This run uses the IHP SG13G2 PDK with a modified .lib file. The gates' delay, capacitance and power values were changed, so the results differ from those of the original IHP SG13G2. The other PDK files (.lef, .gds, wire RC) are unchanged.

`src/rtl/l2arb_pkg.sv`:
```
// Shared definitions for the layer-2 FIFO write arbiter and its round-robin picker.
package l2arb_pkg;

  localparam logic [15:0] EOP_WORD = 16'hFAF1;

  typedef enum logic [1:0] {
    IDLE = 2'd0,
    XFER = 2'd1,
    TERM = 2'd2
  } state_t;

  // Width of a source index; a single source still needs one bit.
  function automatic int src_w(input int n);
    return (n > 1) ? $clog2(n) : 1;
  endfunction

endpackage

```
`src/rtl/layer2_fifo_wr_arbiter_l2_rr_picker.sv`:
```
// l2_rr_picker: combinational rotate-priority encoder, first requester after 'last' wins.
module l2_rr_picker
  import l2arb_pkg::*;
#(
  parameter int NUM_SRC = 4,
  parameter int SRC_W   = src_w(NUM_SRC)
) (
  input  logic [NUM_SRC-1:0] req,
  input  logic [SRC_W-1:0]   last,
  output logic [SRC_W-1:0]   idx,
  output logic               any
);

  // Walk from furthest to nearest so the nearest requester after 'last' overwrites.
  always_comb begin
    idx = '0;
    any = 1'b0;
    for (int k = NUM_SRC; k >= 1; k--) begin
      if (req[(int'(last) + k) % NUM_SRC]) begin
        idx = SRC_W'((int'(last) + k) % NUM_SRC);
        any = 1'b1;
      end
    end
  end

endmodule

```
`src/rtl/layer2_fifo_wr_arbiter.sv`:
```
// Packet-atomic round-robin arbiter for the layer-2 FIFO write port.
// Optional packet length guard: define L2ARB_LEN_GUARD_EN.
module layer2_fifo_wr_arbiter
  import l2arb_pkg::*;
#(
  parameter int NUM_SRC     = 4,
  parameter int WIDTH       = 16,
  parameter int MAX_PKT_LEN = 64,
  localparam int SRC_W      = src_w(NUM_SRC)
) (
  input  logic                     clk,
  input  logic                     rstn,
  input  logic [NUM_SRC-1:0]       src_valid,
  input  logic [NUM_SRC*WIDTH-1:0] src_data,
  output logic [NUM_SRC-1:0]       src_ready,
  output logic                     fifo_wr_en,
  output logic [WIDTH-1:0]         fifo_wr_data,
  input  logic                     fifo_full,
  input  logic                     fifo_almost_full,
  output logic [SRC_W-1:0]         grant_id,
  output logic                     busy,
  output logic [15:0]              pkt_count,
  output logic                     err_len
);

  state_t           state, state_nxt;
  logic [SRC_W-1:0] last_grant;
  logic [SRC_W-1:0] pick;
  logic             pick_any;
  logic             space;
  logic             xfer;
  logic             inject;
  logic             is_eop;
  logic [WIDTH-1:0] gnt_word;

  l2_rr_picker #(
    .NUM_SRC (NUM_SRC),
    .SRC_W   (SRC_W)
  ) u_picker (
    .req  (src_valid),
    .last (last_grant),
    .idx  (pick),
    .any  (pick_any)
  );

`ifdef L2ARB_LEN_GUARD_EN
  localparam logic [7:0] LEN_LAST = 8'(MAX_PKT_LEN - 2);
  logic [7:0] len_cnt;
  logic       err_q;
  assign err_len = err_q;
`else
  assign err_len = 1'b0;
`endif

  // Accept only with two free slots so the single registered word can always land.
  assign space    = !fifo_full && !fifo_almost_full;
  assign gnt_word = src_data[int'(grant_id)*WIDTH +: WIDTH];
  assign is_eop   = (gnt_word == WIDTH'(EOP_WORD));
  assign busy     = (state != IDLE);

  always_comb begin
    state_nxt = state;
    src_ready = '0;
    xfer      = 1'b0;
    inject    = 1'b0;
    case (state)
      IDLE: if (pick_any) state_nxt = XFER;
      XFER: begin
        src_ready[grant_id] = space;
        xfer = space && src_valid[grant_id];
        if (xfer) begin
          if (is_eop) state_nxt = IDLE;
`ifdef L2ARB_LEN_GUARD_EN
          else if (len_cnt == LEN_LAST) state_nxt = TERM;
`endif
        end
      end
`ifdef L2ARB_LEN_GUARD_EN
      TERM: if (space) begin
        inject    = 1'b1;
        state_nxt = IDLE;
      end
`endif
      default: state_nxt = IDLE;
    endcase
  end

  // Output register stage: one word in flight toward the FIFO.
  always_ff @(posedge clk or negedge rstn) begin
    if (!rstn) begin
      state        <= IDLE;
      last_grant   <= SRC_W'(NUM_SRC - 1);
      grant_id     <= '0;
      fifo_wr_en   <= 1'b0;
      fifo_wr_data <= '0;
      pkt_count    <= '0;
`ifdef L2ARB_LEN_GUARD_EN
      len_cnt      <= '0;
      err_q        <= 1'b0;
`endif
    end else begin
      state      <= state_nxt;
      fifo_wr_en <= xfer || inject;
      if (state == IDLE && pick_any) begin
        grant_id   <= pick;
        last_grant <= pick;
      end
      if (xfer) fifo_wr_data <= gnt_word;
      else if (inject) fifo_wr_data <= WIDTH'(EOP_WORD);
      if ((xfer && is_eop) || inject) pkt_count <= pkt_count + 16'd1;
`ifdef L2ARB_LEN_GUARD_EN
      if (state == IDLE) len_cnt <= '0;
      else if (xfer) len_cnt <= len_cnt + 8'd1;
      if (inject) err_q <= 1'b1;
`endif
    end
  end

endmodule

```
`config.mk`:
```
export PLATFORM = ihp-sg13g2
export DESIGN_NAME = layer2_fifo_wr_arbiter
export DESIGN_NICKNAME = d
export VERILOG_FILES = /design/src/rtl/l2arb_pkg.sv /design/src/rtl/layer2_fifo_wr_arbiter_l2_rr_picker.sv /design/src/rtl/layer2_fifo_wr_arbiter.sv
export SDC_FILE = /design/constraint.sdc
export NUM_CORES = 1
export LEC_CHECK = 0
export BUFFER_PORTS_ARGS = -buffer_cell sg13g2_buf_2
export CORE_ASPECT_RATIO = 0.8
export CORE_MARGIN = 22
export CORE_UTILIZATION = 49
export DETAILED_ROUTE_END_ITERATION = 10
export LIB_FILES = /design/modified/sg13g2_stdcell_typ_1p20V_25C.lib
export PLACE_DENSITY = 0.84
export SYNTH_ARGS = -nofsm -noshare
export SYNTH_HDL_FRONTEND = slang
export SYNTH_SLANG_ARGS = --single-unit
```
`constraint.sdc`:
```
create_clock -name clk -period 2.2 [get_ports clk]
set_input_delay 0.22 -clock clk [delete_from_list [all_inputs] [get_ports clk]]
set_output_delay 0.22 -clock clk [all_outputs]
set_load 0.03 [all_outputs]
```
`ihp-sg13g2_excerpts/config.mk`:
```
# From ihp-sg13g2/config.mk (excerpt)
# A value set with ?= is a default, which the design's own settings replace.
export DONT_USE_CELLS += \
sg13g2_lgcp_1 \
sg13g2_sighold \
sg13g2_slgcp_1 \
sg13g2_dfrbp_2
export IO_PLACER_V ?= Metal2
export IO_PLACER_H ?= Metal3
export CORE_MARGIN ?= 17.5
export PLACE_DENSITY ?= 0.65
export MIN_ROUTING_LAYER    ?= Metal2
export MAX_ROUTING_LAYER    ?= Metal5
```
`ihp-sg13g2_excerpts/tech.lef`:
```
# From ihp-sg13g2/lef/sg13g2_tech.lef (excerpt)
LAYER Metal2
  TYPE ROUTING ;
  DIRECTION VERTICAL ;
  PITCH 0.48 ;
  WIDTH 0.20 ;
END Metal2
LAYER Metal3
  TYPE ROUTING ;
  DIRECTION HORIZONTAL ;
  PITCH 0.42 ;
  WIDTH 0.20 ;
END Metal3
LAYER Metal4
  TYPE ROUTING ;
  DIRECTION VERTICAL ;
  PITCH 0.48 ;
  WIDTH 0.20 ;
END Metal4
LAYER Metal5
  TYPE ROUTING ;
  DIRECTION HORIZONTAL ;
  PITCH 0.42 ;
  WIDTH 0.20 ;
END Metal5
# From ihp-sg13g2/lef/sg13g2_stdcell.lef (excerpt)
SITE CoreSite
  CLASS CORE ;
  SIZE 0.48 BY 3.78 ;
END CoreSite
```
`ihp-sg13g2_excerpts/setRC.tcl`:
```
# From ihp-sg13g2/setRC.tcl (excerpt)
# Resistance in kohm and capacitance in pF, per um of wire. Final timing uses extracted values instead.
set_layer_rc -layer Metal2 -resistance 2.53519E-03 -capacitance 1.69121E-04
set_layer_rc -layer Metal3 -resistance 1.54329E-03 -capacitance 1.82832E-04
set_layer_rc -layer Metal4 -resistance 6.31424E-04 -capacitance 1.66454E-04
set_layer_rc -layer Metal5 -resistance 6.84051E-04 -capacitance 8.57431E-05
set_wire_rc -signal -resistance 2.07259E-03 -capacitance 1.73072E-04
set_wire_rc -clock -resistance 2.48603E-03 -capacitance 1.44812E-04
```
`ihp-sg13g2_excerpts/modified/cells.lib`:
```
/* modified .lib (not the original values) */
/* An excerpt, not the whole library; the values are the modified ones that the flow read. Cells:
   for some kinds of gate, the type with the most instances after synthesis of run 1. It also covers
   part of the worst setup path after synthesis of run 1. Delay tables are given for some arcs of
   that path, cut to the rows and columns near its slews and loads. Of an arc's conditions, only
   those that set its delay on the path are kept. The other tables are samples, cut to their first
   index points. Everything else is left out. */
/* /design/modified/sg13g2_stdcell_typ_1p20V_25C.lib (modified) */
library (sg13g2_stdcell_typ_1p20V_25C) {
  delay_model : table_lookup;
  capacitive_load_unit (1,pf);
  leakage_power_unit : "1pW";
  time_unit : "1ns";
  voltage_unit : "1V";
  nom_voltage : 1.2;
  power_lut_template (POWER_7x7ds1) {
    variable_1 : input_transition_time;
    variable_2 : total_output_net_capacitance;
  }
  lu_table_template (TIMING_DELAY_7x7ds1) {
    variable_1 : input_net_transition;
    variable_2 : total_output_net_capacitance;
  }
  power_lut_template (passive_POWER_7x1ds1) {
    variable_1 : input_transition_time;
  }
  cell (sg13g2_a21oi_1) {
    area : 9.072;
    cell_leakage_power : 78.9891;
    pin (Y) {
      direction : "output";
      function : "!((A1*A2)+B1)";
      timing () {
        related_pin : "A1";
        timing_sense : negative_unate;
        timing_type : combinational;
        cell_rise (TIMING_DELAY_7x7ds1) {
          index_1 ("0.0186, 0.0966");
          index_2 ("0.001, 0.0234");
          values ( \
            "0.032368, 0.123305", \
            "0.050127, 0.145702" \
          );
        }
      }
    }
    pin (A1) {
      direction : "input";
      capacitance : 0.00280295;
    }
    pin (A2) {
      direction : "input";
      capacitance : 0.00283603;
    }
    pin (B1) {
      direction : "input";
      capacitance : 0.00267681;
    }
  }
  cell (sg13g2_buf_2) {
    area : 9.072;
    cell_leakage_power : 150.682;
    pin (X) {
      direction : "output";
      function : "A";
    }
    pin (A) {
      direction : "input";
      capacitance : 0.00298596;
    }
  }
  cell (sg13g2_buf_8) {
    area : 23.5872;
    pin (X) {
      direction : "output";
      function : "A";
      timing () {
        related_pin : "A";
        timing_sense : positive_unate;
        timing_type : combinational;
        cell_fall (TIMING_DELAY_7x7ds1) {
          index_1 ("0.0186, 0.0966, 0.174");
          index_2 ("0.001, 0.1872");
          values ( \
            "0.0750186, 0.153015", \
            "0.119236, 0.198672", \
            "0.148675, 0.230686" \
          );
        }
      }
    }
    pin (A) {
      direction : "input";
      capacitance : 0.00976499;
    }
  }
  cell (sg13g2_dfrbpq_1) {
    area : 48.9888;
    cell_leakage_power : 403.308;
    pin (Q) {
      direction : "output";
      function : "IQ";
      timing () {
        related_pin : "CLK";
        timing_sense : non_unate;
        timing_type : rising_edge;
        cell_rise (TIMING_DELAY_7x7ds1) {
          index_1 ("0.0186, 0.0966, 0.174");
          index_2 ("0.0648, 0.108");
          values ( \
            "0.400723, 0.542978", \
            "0.445829, 0.588178", \
            "0.476205, 0.61851" \
          );
        }
      }
    }
    pin (CLK) {
      direction : "input";
      capacitance : 0.00371137;
      internal_power () {
        rise_power (passive_POWER_7x1ds1) {
          index_1 ("0.0186, 0.0966");
          values ( \
            "0.0101631, 0.00980766" \
          );
        }
      }
    }
    pin (D) {
      direction : "input";
      capacitance : 0.00190229;
    }
    pin (RESET_B) {
      direction : "input";
      capacitance : 0.00681612;
    }
    ff (IQ,IQN) {
      clear : "RESET_B'";
      clocked_on : "CLK";
      next_state : "D";
    }
  }
  cell (sg13g2_inv_1) {
    area : 5.4432;
    cell_leakage_power : 50.4026;
    pin (Y) {
      direction : "output";
      function : "!(A)";
      timing () {
        related_pin : "A";
        timing_sense : negative_unate;
        timing_type : combinational;
        cell_rise (TIMING_DELAY_7x7ds1) {
          index_1 ("0.0186, 0.0966");
          index_2 ("0.001, 0.0234");
          values ( \
            "0.0217986, 0.0899907", \
            "0.0422234, 0.135022" \
          );
        }
      }
    }
    pin (A) {
      direction : "input";
      capacitance : 0.00361299;
    }
  }
  cell (sg13g2_mux4_1) {
    area : 38.1024;
    cell_leakage_power : 353.381;
    pin (X) {
      direction : "output";
      function : "(A0*(!S0*!S1))+(A1*(S0*!S1))+(A2*(!S0*S1))+(A3*(S0*S1))";
      timing () {
        related_pin : "S0";
        timing_sense : negative_unate;
        timing_type : combinational;
        when : "(A2 * !A3 * S1)";
        cell_fall (TIMING_DELAY_7x7ds1) {
          index_1 ("0.0186, 0.0966, 0.174");
          index_2 ("0.001, 0.0234");
          values ( \
            "0.226009, 0.319904", \
            "0.271936, 0.365668", \
            "0.301235, 0.394864" \
          );
        }
      }
      internal_power () {
        related_pin : "S1";
        rise_power (POWER_7x7ds1) {
          index_1 ("0.0186, 0.0966, 0.174");
          index_2 ("0.001, 0.0234, 0.039");
          values ( \
            "0.00557735, 0.00580175, 0.00583603", \
            "0.0057974, 0.0060692, 0.00608705", \
            "0.00600136, 0.00620694, 0.00626094" \
          );
        }
      }
    }
    pin (A0) {
      direction : "input";
      capacitance : 0.00247634;
    }
    pin (A1) {
      direction : "input";
      capacitance : 0.00245617;
    }
    pin (A2) {
      direction : "input";
      capacitance : 0.00247513;
    }
    pin (A3) {
      direction : "input";
      capacitance : 0.0025301;
    }
    pin (S0) {
      direction : "input";
      capacitance : 0.00734141;
    }
    pin (S1) {
      direction : "input";
      capacitance : 0.00446606;
    }
  }
  cell (sg13g2_nand2_1) {
    area : 7.2576;
    cell_leakage_power : 60.9342;
    pin (Y) {
      direction : "output";
      function : "!(A*B)";
    }
    pin (A) {
      direction : "input";
      capacitance : 0.00274163;
    }
    pin (B) {
      direction : "input";
      capacitance : 0.00282921;
    }
  }
  cell (sg13g2_nand2b_1) {
    area : 9.072;
    pin (Y) {
      direction : "output";
      function : "!(!A_N*B)";
      timing () {
        related_pin : "A_N";
        timing_sense : positive_unate;
        timing_type : combinational;
        cell_fall (TIMING_DELAY_7x7ds1) {
          index_1 ("0.0186, 0.0966, 0.174");
          index_2 ("0.001, 0.0234");
          values ( \
            "0.0463612, 0.117428", \
            "0.070195, 0.1417", \
            "0.0849816, 0.156707" \
          );
        }
      }
    }
    pin (A_N) {
      direction : "input";
      capacitance : 0.00213007;
    }
    pin (B) {
      direction : "input";
      capacitance : 0.0028741;
    }
  }
  cell (sg13g2_nor3_1) {
    area : 9.072;
    cell_leakage_power : 66.5589;
    pin (Y) {
      direction : "output";
      function : "!(A+B+C)";
    }
    pin (A) {
      direction : "input";
      capacitance : 0.00261955;
    }
    pin (B) {
      direction : "input";
      capacitance : 0.00262937;
    }
    pin (C) {
      direction : "input";
      capacitance : 0.00252192;
    }
  }
  cell (sg13g2_nor4_1) {
    area : 10.8864;
    pin (Y) {
      direction : "output";
      function : "!(A+B+C+D)";
      timing () {
        related_pin : "C";
        timing_sense : negative_unate;
        timing_type : combinational;
        cell_rise (TIMING_DELAY_7x7ds1) {
          index_1 ("0.0186, 0.0966, 0.174");
          index_2 ("0.001, 0.0234, 0.039");
          values ( \
            "0.0800577, 0.298929, 0.449245", \
            "0.0996841, 0.320117, 0.470954", \
            "0.113609, 0.340192, 0.491146" \
          );
        }
      }
    }
    pin (A) {
      direction : "input";
      capacitance : 0.00259847;
    }
    pin (B) {
      direction : "input";
      capacitance : 0.00261261;
    }
    pin (C) {
      direction : "input";
      capacitance : 0.00258593;
    }
    pin (D) {
      direction : "input";
      capacitance : 0.00246435;
    }
  }
  cell (sg13g2_o21ai_1) {
    area : 9.072;
    cell_leakage_power : 79.7832;
    pin (Y) {
      direction : "output";
      function : "!((A1+A2)*B1)";
      timing () {
        related_pin : "A1";
        timing_sense : negative_unate;
        timing_type : combinational;
        cell_rise (TIMING_DELAY_7x7ds1) {
          index_1 ("0.0186, 0.0966");
          index_2 ("0.001, 0.0234");
          values ( \
            "0.0688467, 0.230336", \
            "0.0982087, 0.263713" \
          );
        }
      }
    }
    pin (A1) {
      direction : "input";
      capacitance : 0.00411329;
    }
    pin (A2) {
      direction : "input";
      capacitance : 0.00407553;
    }
    pin (B1) {
      direction : "input";
      capacitance : 0.00391575;
    }
  }
  cell (sg13g2_or4_1) {
    area : 14.5152;
    cell_leakage_power : 76.9476;
    pin (X) {
      direction : "output";
      function : "(A+B+C+D)";
      timing () {
        related_pin : "B";
        timing_sense : positive_unate;
        timing_type : combinational;
        cell_fall (TIMING_DELAY_7x7ds1) {
          index_1 ("0.0186, 0.0966");
          index_2 ("0.001, 0.0234");
          values ( \
            "0.1505, 0.222654", \
            "0.172516, 0.244801" \
          );
        }
      }
    }
    pin (A) {
      direction : "input";
      capacitance : 0.00271724;
    }
    pin (B) {
      direction : "input";
      capacitance : 0.00262201;
    }
    pin (C) {
      direction : "input";
      capacitance : 0.00258761;
    }
    pin (D) {
      direction : "input";
      capacitance : 0.0025014;
    }
  }
  cell (sg13g2_tielo) {
    area : 7.2576;
    cell_leakage_power : 27.1886;
    pin (L_LO) {
      direction : "output";
      function : "0";
    }
  }
  cell (sg13g2_xor2_1) {
    area : 14.5152;
    cell_leakage_power : 157.094;
    pin (X) {
      direction : "output";
      function : "(A^B)";
      timing () {
        related_pin : "B";
        timing_sense : positive_unate;
        timing_type : combinational;
        when : "!A";
        cell_rise (TIMING_DELAY_7x7ds1) {
          index_1 ("0.0966, 0.174");
          index_2 ("0.001, 0.0234, 0.039");
          values ( \
            "0.0881261, 0.196574, 0.270961", \
            "0.105798, 0.214309, 0.288687" \
          );
        }
      }
      internal_power () {
        related_pin : "B";
        rise_power (POWER_7x7ds1) {
          index_1 ("0.0186, 0.0966, 0.174");
          index_2 ("0.001, 0.0234, 0.039");
          values ( \
            "0.00474979, 0.00446992, 0.00432523", \
            "0.00428399, 0.00424688, 0.0041534", \
            "0.00417995, 0.00419411, 0.0041255" \
          );
        }
      }
    }
    pin (A) {
      direction : "input";
      capacitance : 0.00608999;
    }
    pin (B) {
      direction : "input";
      capacitance : 0.00544375;
    }
  }
}
```
The following results are with the modified .lib, not the original.
Yosys cells after proc, flatten, opt, wreduce, memory -nomap -nowiden
Cells that the tools add are included.

storage, ports and cells
  bits in registers = 39
  input port bits = 72
  word-level logic and storage cells = 73

cells by class
  add/subtract/negate cells = 5
  magnitude comparators = 6
  eq/ne operators = 5
  shift-type cells = 1
  mux-type cells = 31
  bitwise logic cells = 5
  reductions and logical operators = 14

operators by type and width
  operator                                                                       count
  64-bit by 7-bit variable part select with 16-bit output                        1
  16-bit by 1-bit adder with 16-bit output (second input constant)               1
  16-bit == test (second input constant)                                         1
  3-bit by 4-bit less-than comparator with 1-bit output (second input constant)  4
  16-bit two-way mux                                                             1
  1-bit two-way mux                                                              15
  2-bit two-way mux                                                              7
  1-bit binary-select mux with 2-bit select                                      5
  2-bit OR reduction                                                             4
  2-bit inequality test (second input constant)                                  3
  1-bit logical AND                                                              5
  2-bit by 1-bit adder with 2-bit output (second input constant)                 2
  2-bit adder (second input constant)                                            2
  1-bit AND (first input constant)                                               4
  4-bit AND                                                                      1
  4-bit two-way mux                                                              1
  2-bit case mux with 2 select lines                                             1
  2-bit by 3-bit less-than comparator with 1-bit output (second input constant)  1
  3-bit AND reduction                                                            1
  1-bit demux with 2-bit select                                                  1
  2-bit by 1-bit == test with 1-bit output (second input constant)               1
  2-bit by 1-bit >= comparator with 1-bit output (second input constant)         1
  1-bit logical NOT                                                              2
  2-bit logical NOT                                                              1
  2-bit nonzero test                                                             1

Logic depth before layout (Yosys ltp)
Gate-level depths: netlist of run 1.

  depth in word-level cells = 12
  gate-level depth with buffers = 8
  gate-level depth less buffers = 5

By module
Synthesis of run 1 repeated with hierarchy kept, for this count alone.

unflattened totals
  cells, all modules = 186
  area, all modules = 4002.5 um2

by module, submodules not included
  module                  times used  cells an instance  area each (um2)  seq. area each (um2)
  layer2_fifo_wr_arbiter  1           171                3861.0           1861.6
  l2_rr_picker            1           15                 141.5            0.0

Worst setup path before layout of run 1
No wires, ideal clock.

  path type = register to register
  start point = register grant_id[1]
  end point = register pkt_count[9]
  setup time = 0.150 ns
  data arrival time = 1.534 ns
  path slack = 0.516 ns
  cell stages (with the launch flop) = 9
  period minus slack after synthesis = 1.684 ns
  cell sequence = dfrbpq_1 > buf_16 > mux4_1 > nand2b_1 > or4_1 > buf_4 > buf_8 > nor4_1 > xor2_1

on the way
  cells in the longest elaborated chain, start to end = 5
  elaborated cells on any way between the ends = 7

ends and longest elaborated chain
  what                                                                                                             RTL line                       text
  start, declared                                                                                                  layer2_fifo_wr_arbiter.sv:20   output logic [SRC_W-1:0] grant_id,
  start signal, assigned                                                                                           layer2_fifo_wr_arbiter.sv:105  grant_id <= pick;
  parallel branches: the longest is 4 deep, another holds 64-bit by 7-bit variable part select with 16-bit output  --
  1-bit logical AND *                                                                                              layer2_fifo_wr_arbiter.sv:110  if ((xfer && is_eop) || inject) pkt_count <= pkt_count + 16'd1;
  end signal, assigned                                                                                             layer2_fifo_wr_arbiter.sv:110
  end, declared                                                                                                    layer2_fifo_wr_arbiter.sv:22   output logic [15:0] pkt_count,

Every way passes the cells marked *. The select of a mux whose other input is x is not followed.
A chain may end at the register's enable or synchronous reset.

Final worst setup path of run 1
  start point = register grant_id[1]
  end point = register pkt_count[3]

Same word-level chain as after synthesis.

The excerpt's cells in the synthesized netlist of run 1
cells by type
  cell              count  area (um2)
  dfrbpq_1          38     1861.6
  mux4_1            17     647.7
  inv_1             13     70.8
  xor2_1            10     145.2
  nor3_1            8      72.6
  nand2_1           8      58.1
  nor4_1            7      76.2
  a21oi_1           5      45.4
  buf_2             4      36.3
  nand2b_1          4      36.3
  buf_8             3      70.8
  or4_1             2      29.0
  o21ai_1           2      18.1
  tielo             1      7.3
  other types (15)  54     778.3
  total             176    3953.5

Worst setup path after synthesis of run 1, arc by arc
No wires, ideal clock.

start of the path
  path type = register to register
  clock arrival at the launching flip-flop = 0.0000 ns

arc by arc
  cell      timing arc  transitions   input slew (ns)  load capacitance (pF)  cell delay (ns)
  dfrbpq_1  CLK -> Q    rise -> rise  0.0000           0.0684                 0.4020
  buf_16    A -> X      rise -> rise  0.3375           0.0875                 0.2067
  mux4_1    S0 -> X     rise -> fall  0.0580           0.0045                 0.2640
  nand2b_1  A_N -> Y    fall -> fall  0.0502           0.0026                 0.0610
  or4_1     B -> X      fall -> fall  0.0249           0.0040                 0.1621
  buf_4     A -> X      fall -> fall  0.0377           0.0277                 0.1073
  buf_8     A -> X      fall -> fall  0.0432           0.0337                 0.1028
  nor4_1    C -> Y      fall -> rise  0.0344           0.0055                 0.1284
  xor2_1    B -> X      rise -> rise  0.1288           0.0019                 0.0998

end of the path
  data arrival time = 1.5340 ns
  required time = 2.0502 ns
  path slack = 0.5161 ns

The following results are with the modified .lib, not the original.
==> key figures, run 1 <==
Outcome
  • Outcome: finished clean

Detailed routing
  • Max layer used: Metal4
  • Vias/cell: 5.681
  • First-pass iteration count of the detailed router: 4
  • Initial drt markers: 84
  • Routed WL: 9424 um
  • Total number of vias: approximately 1700
  • Wire per inst: about 31 um
  • WL Metal3: 3987 um
  • Metal2 wire length: ~5300 um
  • Metal4 routed WL: approximately 130 um
  • Post-DRT Antenna Nets: 0
  • Drt drc: 0

Global route
  • GRT overflow: 0
  • Antenna violations before repair: 0
  • Largest net degree at the start of global routing: 9
  • First-pass GRT wire length: between 10000 and 15000 um
  • Tot GR Track Use: ~7%
  • Number of global-route vias before repair: about 1900

Timing
  • RSZ-0062 raised after global routing: false
  • Setup_tns: 0 ns
  • Final period util: 86.83%
  • Worst Tran Pin Value: 0.2996 ns
  • FMAX: 0.5235 GHz
  • Final worst setup slack: 0.2897 ns
  • Final Hold Viols: 0
  • Slew Viols, Final: 0
  • Slew headroom: approximately nine tenths
  • Pins over their fanout limit: 0
  • Final setup viols: 0
  • Post-layout min period: 1.910 ns
  • Clock Skew: around 0.0059 ns

Synthesis
  • Syn Nets: ~250
  • Post-synthesis sequential area ratio: 47.09%
  • Main synth FF type: dfrbpq_1
  • Area contributors post-synth: dfrbpq_1 (47%), mux4_1 (16%), mux2_1 (6.9%), xor2_1 (3.7%), nor4_2 (2.2%)
  • Mapped Cells: roughly 180
  • Post-synthesis sequential element count: 38
  • Largest area contributor in the synthesized netlist: dfrbpq_1
  • Avg Inst Size Synth: 22.46 um^2
  • Area of the mapped netlist: approximately 0.0040 mm^2
  • Synth warn: 1
  • Synth cell types: 29
  • Top cell type's share of synthesized area: a little under half

Critical path
  • Startpoint class of the critical path: flip-flop
  • Buffers plus inverters on the worst setup path: 2
  • Max FO, Critical Path: 8
  • Critical path's top delay family: simple AND/OR/NAND/NOR gates
  • Critical Path RT: roughly 2.3 ns
  • CP Class: reg -> reg
  • Worst Path Arrival: about 2 ns
  • Critical Path End Type: flip-flop
  • CP peak stage delay: between 0.3 and 0.4 ns
  • Flop-to-flop setup slack: ~0.29 ns
  • Crit-path cells: buf_2 -> mux4_1 -> nand4_1 -> or4_1 -> buf_1 -> nor4_2 -> xor2_1
  • FF-to-FF End: pkt_count[3]
  • CP Depth: 7
  • R2R Path Start: grant_id[1]
  • Critical path's slowest cell: dfrbpq_1
  • Register-to-Register Path Depth: 7

Clocking
  • Post-CTS setup buffers: 0
  • CTS root buf: buf_4
  • CTS Hold Buffers Added: 0
  • Clock Pin Slew Worst Setup and Hold Paths: 0.06 ns
  • PostCTS Resize Cnt: 0
  • Htree depth: 3
  • Max clock buf depth: 2
  • Clk sink count: 38
  • CTS Buf Count: 9
  • CTS tree: built
  • Clock Latency Late Sink: ~0.28 ns

Die
  • Tapcell Cnt: 0
  • Std-Cell Rows: 21
  • Initial Util: roughly half
  • Ports: 113
  • Die area: ~0.018 mm^2
  • Die height: roughly 120 um
  • Core area: approximately 0.0080 mm^2
  • Die width: ~140 um

Final layout
  • Commonest non-fill, non-tap cell in the layout: buf_2
  • Most frequent cells in the layout: buf_2 (114), dfrbpq_1 (38), mux4_1 (17)
  • Fillers: between 400 and 500
  • Synth-to-Final Area Change: 27.54%
  • Diode count: 0
  • Share of layout cells above drive strength 1: 42.11%
  • Nets@finish: approximately 380

Placed design
  • Detailed Place HPWL: 8173 um
  • GPL Wtd Cong: 0.5809
  • IO buf count: between 100 and 150
  • Pre-CTS setup slack: between 0.2 and 0.3 ns

Pwr
  • P_leak: ~0.12 uW
  • Total power: roughly 1500 uW
  • Worst VDD drop: 0.002718 V
  • PD cells: ~300 mW/mm^2

Min path
  • Hold worst-path end: fifo_wr_data[5]
  • WHS Path Cells: 4
  • Worst min-delay path startpoint: fifo_almost_full
  • Hold crit path type: in -> reg

Flow run
  • Maxcap violations: 0
==> report_power, final <==
group / switching (uW) / total [uW] / internal, uW
clock: 178 / 280 / 102
combinational: 152 / 250 / 97.4
sequential: 29.1 / 953 / 924
==> flip-flops by register name, summed over array words and instances (netlist names) <==
signal	cells
fifo_wr_data	16
last_grant	2
pkt_count	16
state	1
fifo_wr_en	1
grant_id	2
==> kinds of logic (layout without fill, tap and decap cells) <==
group	after synthesis	after routing	synth area share, %
compound gates	12	12	3.212
xor+xnor	16	16	5.874
buf+inv	25	153	6.746
flops	38	38	47.09
mux	32	32	23.27
other cells	1	1	0.1836
simple gates	52	52	13.63
==> worst max-delay path by stage <==
stage                 from       endpoint  slack, ns
6_report       grant_id[1]   pkt_count[3]       0.29
5_1_grt        grant_id[1]   pkt_count[3]       0.16
4_1_cts        grant_id[1]   pkt_count[3]       0.27
3_5_place_dp   grant_id[1]   pkt_count[7]       0.30
3_3_place_gp   grant_id[1]  pkt_count[12]       0.37
2_1_floorplan  grant_id[1]   pkt_count[9]       0.52
==> per-stage QoR <==
step	hold WS [ns]	cell area, um^2	cells	utilization (%)
detailed placement	0.3052	4901	293	61.54
global route	0.1751	5042	304	63.32
finish	0.1841	5042	304	63.32
global placement	0.3100	4901	293	61.54
CTS	0.1778	5042	304	63.32
floorplan	0.3185	3954	176	-
==> cell type report <==
type / count / area, um^2 / area share (%)
repair buffers: 129 / 1143 / 22.67
multi-input cells: 112 / 1818 / 36.06
flip-flops and latches: 38 / 1862 / 36.92
inverters: 13 / 70.76 / 1.403
tie cells: 1 / 7.258 / 0.1439
clock buffers: 9 / 130.6 / 2.591
clock inverters: 2 / 10.89 / 0.2159
==> cells in the mapped netlist (5+ instances only) <==
library cell	instances
nor4_1	7
nor3_1	8
a21oi_1	5
mux4_1	17
nand2_1	8
nand4_1	5
dfrbpq_1	38
nor2_1	5
inv_1	13
xnor2_1	6
xor2_1	10
mux2_1	15
==> worst min-delay path: stages <==
cell and delay, ns:
buf_2 0.06, nor2_1 0.04, nand4_1 0.05, o21ai_1 0.05
==> metal layers <==
| metal | up-vias | track usage (%) |
|---|---|---|
| Metal5 | - | 0 |
| Metal4 | 0 | 0 |
| Metal1 | 949 | - |
| Metal2 | 753 | 18.27 |
| Metal3 | 25 | 10.80 |
No activity file was read; power rests on OpenSTA's default activity.
==> inputs of run 2 (changes only) <==
Settings changed: CORE_UTILIZATION 49 to 50, CTS_BUF_LIST from default to sg13g2_buf_4, PLACE_DENSITY 0.84 to 0.85, RECOVER_POWER from default to 25, SYNTH_HIERARCHICAL from default to 1.
The following results are with the modified .lib, not the original.
==> key figures, run 2 <==
Outcome
  • Outcome: finished clean

Synthesis
  • Top cell type's share of synthesized area: 46.51% (-0.58 points)
  • Mux share of post-synthesis cell area: 22.98% (-0.28 points)
  • XOR/XNOR Fraction of Synth Area: 5.802% (-0.072 points)
  • Synth cell types: 32 (+10%)
  • Main synth FF type: dfrbpq_1
  • Area contributors post-synth: dfrbpq_1 (47%), mux4_1 (16%), mux2_1 (6.8%), xnor2_1 (4.4%), nand4_1 (3.5%)
  • Largest area contributor in the synthesized netlist: dfrbpq_1
  • Most frequent cells after synthesis: dfrbpq_1 (38), mux4_1 (17), mux2_1 (15), nand4_1 (13), xnor2_1 (12)
  • Synth warn: 4 (+3)
  • Mapped Cells: 186 (+5.7%)
  • Combinational family with the most area after synthesis: multiplexers
  • Post-synthesis sequential element count: 38 (unchanged)
  • Area fraction in and, or, nand and nor cells after synthesis: 17.18% (+3.6 points)
  • Area of the mapped netlist: 0.004003 mm^2 (+1.2%)
  • Most common cell in the netlist: dfrbpq_1
  • Avg Inst Size Synth: 21.52 um^2 (-4.2%)
  • Post-synthesis sequential area ratio: 46.51% (-0.58 points)
  • Syn Nets: 258 (+4.0%)
  • Compound-gate portion of the synthesized area: 2.764% (-0.45 points)

Timing
  • Pins over their fanout limit: 0 (unchanged)
  • Hold slack: 0.1961 ns (+0.01196 ns)
  • Final Hold Viols: 0 (unchanged)
  • Final period util: 85.36% (-1.5 points)
  • Slew headroom: 84.29% (-3.8 points)
  • Slew Viols, Final: 0 (unchanged)
  • Post-layout min period: 1.878 ns (-0.03251 ns)
  • Final worst setup slack: 0.3222 ns (+0.03251 ns)
  • Worst Tran Pin Value: 0.3938 ns (+0.09428 ns)
  • Clock Skew: 0.004343 ns (-0.001541 ns)
  • FMAX: 0.5325 GHz (+1.7%)
  • RSZ-0062 raised after global routing: false
  • Setup_tns: 0 ns (unchanged)
  • Final setup viols: 0 (unchanged)

Clocking
  • Clock Latency Late Sink: 0.28 ns (about the same)
  • Clock Pin Slew Worst Setup and Hold Paths: 0.05 ns (about the same)
  • CTS root buf: buf_4
  • Post-CTS setup buffers: 0 (unchanged)
  • CTS Hold Buffers Added: 0 (unchanged)
  • Htree depth: 3 (unchanged)
  • Max clock buf depth: 2 (unchanged)
  • PostCTS Resize Cnt: 0 (unchanged)
  • CTS Buf Count: 9 (unchanged)
  • CTS tree: built
  • Clk sink count: 38 (unchanged)

Critical path
  • Crit-path cells: buf_1 -> mux4_1 -> nand4_1 -> nor4_2 -> buf_1 -> nand4_1 -> xnor2_1
  • Buffers plus inverters on the worst setup path: 2 (unchanged)
  • Critical path's top delay family: buffers and inverters
  • CP peak stage delay: 0.34 ns (-0.04 ns)
  • CP Class: reg -> reg
  • Critical Path RT: 2.34 ns (about the same)
  • Critical Path End Type: flip-flop
  • Worst Path Arrival: 2.02 ns (-0.03 ns)
  • Critical path's slowest cell: buf_1
  • Max FO, Critical Path: 8 (unchanged)
  • Startpoint class of the critical path: flip-flop

Pwr
  • PD cells: 322.3 mW/mm^2 (+9.6%)
  • Power share of the combinational group: 22.5% (+5.7 points)
  • Worst VDD drop: 0.003017 V (+11%)
  • Seq pwr share: 60.5% (-3.8 points)
  • Clock Power Share: 17.0% (-1.9 points)
  • Net switching power: 449.8 uW (+25%)
  • P_leak: 0.1079 uW (-12%)
  • Switching share of total power: 26.98% (+2.8 points)
  • Internal: 1217 uW (+8.4%)
  • Total power: 1667 uW (+12%)

Placed design
  • Pre-CTS setup slack: 0.3464 ns (+0.05041 ns)
  • GPL Wtd Cong: 0.5767 (-0.72%)
  • Detailed Place HPWL: 8908 um (+9.0%)
  • IO buf count: 111 (unchanged)

Global route
  • First-pass GRT wire length: 15070 um (+11%)
  • Largest net degree at the start of global routing: 9 (unchanged)
  • Tot GR Track Use: 7.766% (+0.74 points)
  • Number of global-route vias before repair: 2009 (+5.6%)
  • Antenna violations before repair: 0 (unchanged)
  • GRT overflow: 0 (unchanged)

Die
  • Core area: 0.007548 mm^2 (-5.2%)
  • Die height: 124.0 um (-0.25%)
  • Ports: 113 (unchanged)
  • Std-Cell Rows: 20 (-4.8%)
  • Tapcell Cnt: 0 (unchanged)
  • Initial Util: 53.03% (+3.4 points)
  • Die width: 144.0 um (-0.27%)
  • Die area: 0.01786 mm^2 (-0.53%)

Final layout
  • Share of layout cells above drive strength 1: 38.75% (-3.4 points)
  • Largest registers: fifo_wr_data x16, pkt_count x16
  • Most frequent cells in the layout: buf_2 (111), dfrbpq_1 (38), buf_1 (20)
  • Fillers: 353 (-12%)
  • Sequential standard cell area: 0.001862 mm^2 (unchanged)
  • Commonest non-fill, non-tap cell in the layout: buf_2
  • Synth-to-Final Area Change: 29.24%
  • Nets@finish: 392 (+4.3%)
  • Final Util: 68.53% (+5.2 points)
  • Diode count: 0 (unchanged)
  • Multi-input gate area: 0.001950 mm^2 (+7.3%)

Detailed routing
  • Metal4 routed WL: 260 um (+100%)
  • First-pass iteration count of the detailed router: 4 (unchanged)
  • Post-DRT Antenna Nets: 0 (unchanged)
  • Total number of vias: 1961 (+14%)
  • Metal2 wire length: 5993 um (+13%)
  • Wire per inst: 32.53 um (+4.9%)
  • Drt drc: 0 (unchanged)
  • WL Metal3: 4157 um (+4.3%)
  • Initial drt markers: 86 (+2.4%)
  • Routed WL: 10410 um (+10%)
  • Vias/cell: 6.128 (+7.9%)

Flow run
  • Maxcap violations: 0 (unchanged)

Min path
  • Hold crit path type: in -> reg
==> run 2: kinds of logic after synthesis <==
group,after synthesis
buffers and inverters,19
multiplexers,32
AND/OR/NAND/NOR,68
flip-flops,38
AO/OA/AOI/OAI,12
other,1
XOR/XNOR,16
==> run 2: layout make-up <==
type,count,area share [%]
Sequential cell,38,35.99
Tie cell,1,0.1403
Clock buffer,9,2.525
Inverter,11,1.157
Timing Repair Buffer,131,22.27
Multi-Input combinational cell,128,37.71
Clock inverter,2,0.2105
==> run 2: metal layers <==
layer,up-vias,share of wire [%],track usage [%]
Metal1,1006,-,-
Metal4,0,2.5,0
Metal5,-,0,0
Metal3,59,40,11.20
Metal2,896,58,21.20
==> run 2: path summary, 6_finish.rpt <==
kind	start	slack, ns	cells after the start	to
setup / recovery	grant_id[1]	0.32	7	pkt_count[5]
hold / removal	src_valid[3]	0.20	4	last_grant[1]
setup reg to reg	grant_id[1]	0.32	7	pkt_count[5]
hold reg to reg	last_grant[0]	0.34	2	last_grant[0]
max in group asynchronous	rstn	1.28	3	fifo_wr_en
min in group asynchronous	rstn	0.30	1	grant_id[0]
==> run 2: worst reg2reg max path, stage by stage (launching register included) <==
cell and delay (ns):
dfrbpq_1 0.23, buf_1 0.34, mux4_1 0.30, nand4_1 0.17, nor4_2 0.20, buf_1 0.24, nand4_1 0.16, xnor2_1 0.10
==> run 2: power groups by stage <==
stage	Sequential (uW)	Combinational, uW	Clock (uW)
floorplan	1100	145	0
global placement	1020	371	0
detailed placement	1020	380	0
CTS	1010	380	288
global route	1010	400	309
finish	1010	375	283
==> run 2: metrics by stage <==
stage,area [um^2],instances
global placement,5033,309
global route,5173,320
finish,5173,320
CTS,5175,320
detailed placement,5033,309
floorplan,4003,186
==> inputs of run 3 (changes only) <==
Settings changed: ABC_AREA from default to 1, PLACE_DENSITY 0.85 to 0.83.
The following results are with the modified .lib, not the original.
==> key figures, run 3 <==
Die
  • Core area: 0.008742 mm^2 (+16%)
  • Tapcell Cnt: 0 (unchanged)
  • Ports: 113 (unchanged)
  • Die height: 128.2 um (+3.3%)
  • Initial Util: 50.64% (-2.4 points)
  • Die area: 0.01912 mm^2 (+7.0%)
  • Die width: 149.2 um (+3.6%)
  • Std-Cell Rows: 22 (+10%)

Clocking
  • Clock Latency Late Sink: 0.29 ns (about the same)
  • Post-CTS setup buffers: 0 (unchanged)
  • PostCTS Resize Cnt: 0 (unchanged)
  • Clock Pin Slew Worst Setup and Hold Paths: 0.05 ns (about the same)
  • Htree depth: 3 (unchanged)
  • CTS root buf: buf_4
  • CTS tree: built
  • Max clock buf depth: 2 (unchanged)
  • CTS Buf Count: 9 (unchanged)
  • CTS Hold Buffers Added: 0 (unchanged)
  • Clk sink count: 38 (unchanged)

Timing
  • Setup_tns: 0 ns (unchanged)
  • Final setup viols: 0 (unchanged)
  • Slew Viols, Final: 0 (unchanged)
  • Pins over their fanout limit: 0 (unchanged)
  • Final period util: 80.97% (-4.4 points)
  • FMAX: 0.5613 GHz (+5.4%)
  • Worst Tran Pin Value: 0.3156 ns (-0.07826 ns)
  • Final Hold Viols: 0 (unchanged)
  • Final worst setup slack: 0.4186 ns (+0.09638 ns)
  • RSZ-0062 raised after global routing: false
  • Post-layout min period: 1.781 ns (-0.09638 ns)
  • Slew headroom: 87.41% (+3.1 points)
  • Clock Skew: 0.004907 ns (+0.0005639 ns)

Critical path
  • CP Class: reg -> reg
  • Critical Path RT: 2.35 ns (about the same)
  • Startpoint class of the critical path: flip-flop
  • Register-to-Register Path Depth: 13 (+6)
  • Critical Path End Type: flip-flop
  • Worst Path Arrival: 1.93 ns (-0.09 ns)
  • Flop-to-flop setup slack: 0.42 ns (+0.10 ns)
  • Max FO, Critical Path: 8 (unchanged)

Synthesis
  • Largest area contributor in the synthesized netlist: dfrbpq_1
  • Post-synthesis sequential area ratio: 42.05% (-4.5 points)
  • Synth warn: 4 (unchanged)
  • Area contributors post-synth: dfrbpq_1 (42%), nand2_1 (11%), nor2_1 (6.4%), nand3_1 (5.7%), nor2_2 (4.2%)
  • Post-synthesis sequential element count: 38 (unchanged)
  • Mapped Cells: 318 (+71%)
  • Syn Nets: 390 (+51%)
  • Synth cell types: 27 (-16%)
  • Most common cell in the netlist: nand2_1
  • Main synth FF type: dfrbpq_1
  • Most frequent cells after synthesis: nand2_1 (70), nor2_1 (39), dfrbpq_1 (38), nand3_1 (28), inv_1 (23)
  • Top cell type's share of synthesized area: 42.05% (-4.5 points)
  • Area of the mapped netlist: 0.004427 mm^2 (+11%)
  • Avg Inst Size Synth: 13.92 um^2 (-35%)

Detailed routing
  • First-pass iteration count of the detailed router: 4 (unchanged)
  • Routed WL: 10920 um (+4.9%)
  • Vias/cell: 5.375 (-12%)
  • Drt drc: 0 (unchanged)
  • Metal2 wire length: 5798 um (-3.3%)
  • WL Metal3: 4977 um (+20%)
  • Metal4 routed WL: 134 um (-48%)
  • Wire per inst: 24.38 um (-25%)
  • Total number of vias: 2408 (+23%)
  • Post-DRT Antenna Nets: 0 (unchanged)
  • Initial drt markers: 85 (-1.2%)

Placed design
  • GPL Wtd Cong: 0.5926 (+2.8%)
  • Placed inst area: 0.005389 mm^2 (+7.1%)
  • Pre-CTS setup slack: 0.4427 ns (+0.09634 ns)
  • IO buf count: 111 (unchanged)
  • Detailed Place HPWL: 9482 um (+6.4%)

Final layout
  • Fin area: 0.005528 mm^2 (+6.9%)
  • Synth-to-Final Area Change: 24.88%
  • Most frequent cells in the layout: buf_2 (110), nand2_1 (70), nor2_1 (39)
  • Share of layout cells above drive strength 1: 33.26% (-5.5 points)
  • Largest registers: fifo_wr_data x16, pkt_count x16
  • Diode count: 0 (unchanged)
  • Nets@finish: 520 (+33%)
  • Commonest non-fill, non-tap cell in the layout: buf_2

Global route
  • Metal2 global-route usage: 19.85% (-1.4 points)
  • Largest net degree at the start of global routing: 9 (unchanged)
  • First-pass GRT wire length: 16360 um (+8.6%)
  • GRT overflow: 0 (unchanged)
  • Metal3 Usage GRT: 12.47% (+1.3 points)
  • Antenna violations before repair: 0 (unchanged)
  • Number of global-route vias before repair: 2445 (+22%)
  • Metal4 Use GR: 0% (unchanged)
  • Tot GR Track Use: 7.842% (+0.076 points)
  • Grt peak-use layer: Metal2

Pwr
  • P_leak: 0.1306 uW (+21%)
  • PD cells: 266.5 mW/mm^2 (-17%)
  • Worst VDD drop: 0.003878 V (+29%)
  • Total power: 1473 uW (-12%)

Min path
  • WHS Path Cells: 3 (-1)
  • Hold crit path type: in -> reg

Flow run
  • Maxcap violations: 0 (unchanged)

Outcome
  • Outcome: finished clean
[run 3: cell count changes after synthesis, sizes merged, moves of 11 or more]
cell   before  now
nor2        7   56
inv        11   25
nand3       5   28
nor2b       3   15
a21oi       6   20
nand2       9   79
nand4      13    2
mux4       17    0
[run 3: area by class of cell]
class	count	area (um^2)
Multi-Input combinational cell	242	2228
Tie cell	1	7.258
Fill cell	483	3213
Clock inverter	2	10.89
Sequential cell	38	1862
Timing Repair Buffer	131	1150
Clock buffer	9	130.6
Inverter	25	139.7
[run 3: critical path: stages, from the launching register on]
cell	delay, ns
dfrbpq_1	0.33
buf_1	0.22
buf_1	0.21
nor3_1	0.07
nor2_1	0.06
nand2_1	0.06
nor2_1	0.06
nand2_1	0.05
nor2_2	0.05
nand2_1	0.05
nor2b_2	0.11
buf_1	0.21
nand3_1	0.09
xnor2_1	0.08
[run 3: stage by stage]
| stage | util (%) | instances | hold WS (ns) |
|---|---|---|---|
| 3_3_place_gp | 61.64 | 437 | 0.3015 |
| 5_1_grt | 63.24 | 448 | 0.1568 |
| 6_report | 63.24 | 448 | 0.1683 |
| 4_1_cts | 63.26 | 448 | 0.1601 |
| 3_5_place_dp | 61.64 | 437 | 0.3111 |
| 2_1_floorplan | - | 318 | 0.3008 |
[run 3: kinds of logic after synthesis]
kind of cell           after synthesis  synth area share, %
AO/OA/AOI/OAI                       31                6.839
AND/OR/NAND/NOR                    189                35.70
XOR/XNOR                            15                4.918
multiplexers                         7                2.869
other                                1               0.1639
buffers and inverters               37                7.459
flip-flops                          38                42.05
[run 3: layer usage]
metal,part of all wire [%],up-vias
Metal1,-,1303
Metal2,53,1069
Metal3,46,34
Metal4,1.2,2
Metal5,0.11,-
[run 3: worst paths after layout]
check                               from          endpoint
setup / recovery             grant_id[1]      pkt_count[3]
hold / removal              src_data[59]  fifo_wr_data[11]
setup reg to reg             grant_id[1]      pkt_count[3]
hold reg to reg            pkt_count[15]     pkt_count[15]
max in group asynchronous           rstn  fifo_wr_data[14]
min in group asynchronous           rstn      pkt_count[6]
[run 3: power by group]
| part | internal, uW | total (uW) | switching, uW |
|---|---|---|---|
| sequential | 920 | 946 | 26.2 |
| clock | 102 | 276 | 173 |
| combinational | 84.0 | 252 | 168 |
| total | 1110 | 1470 | 367 |
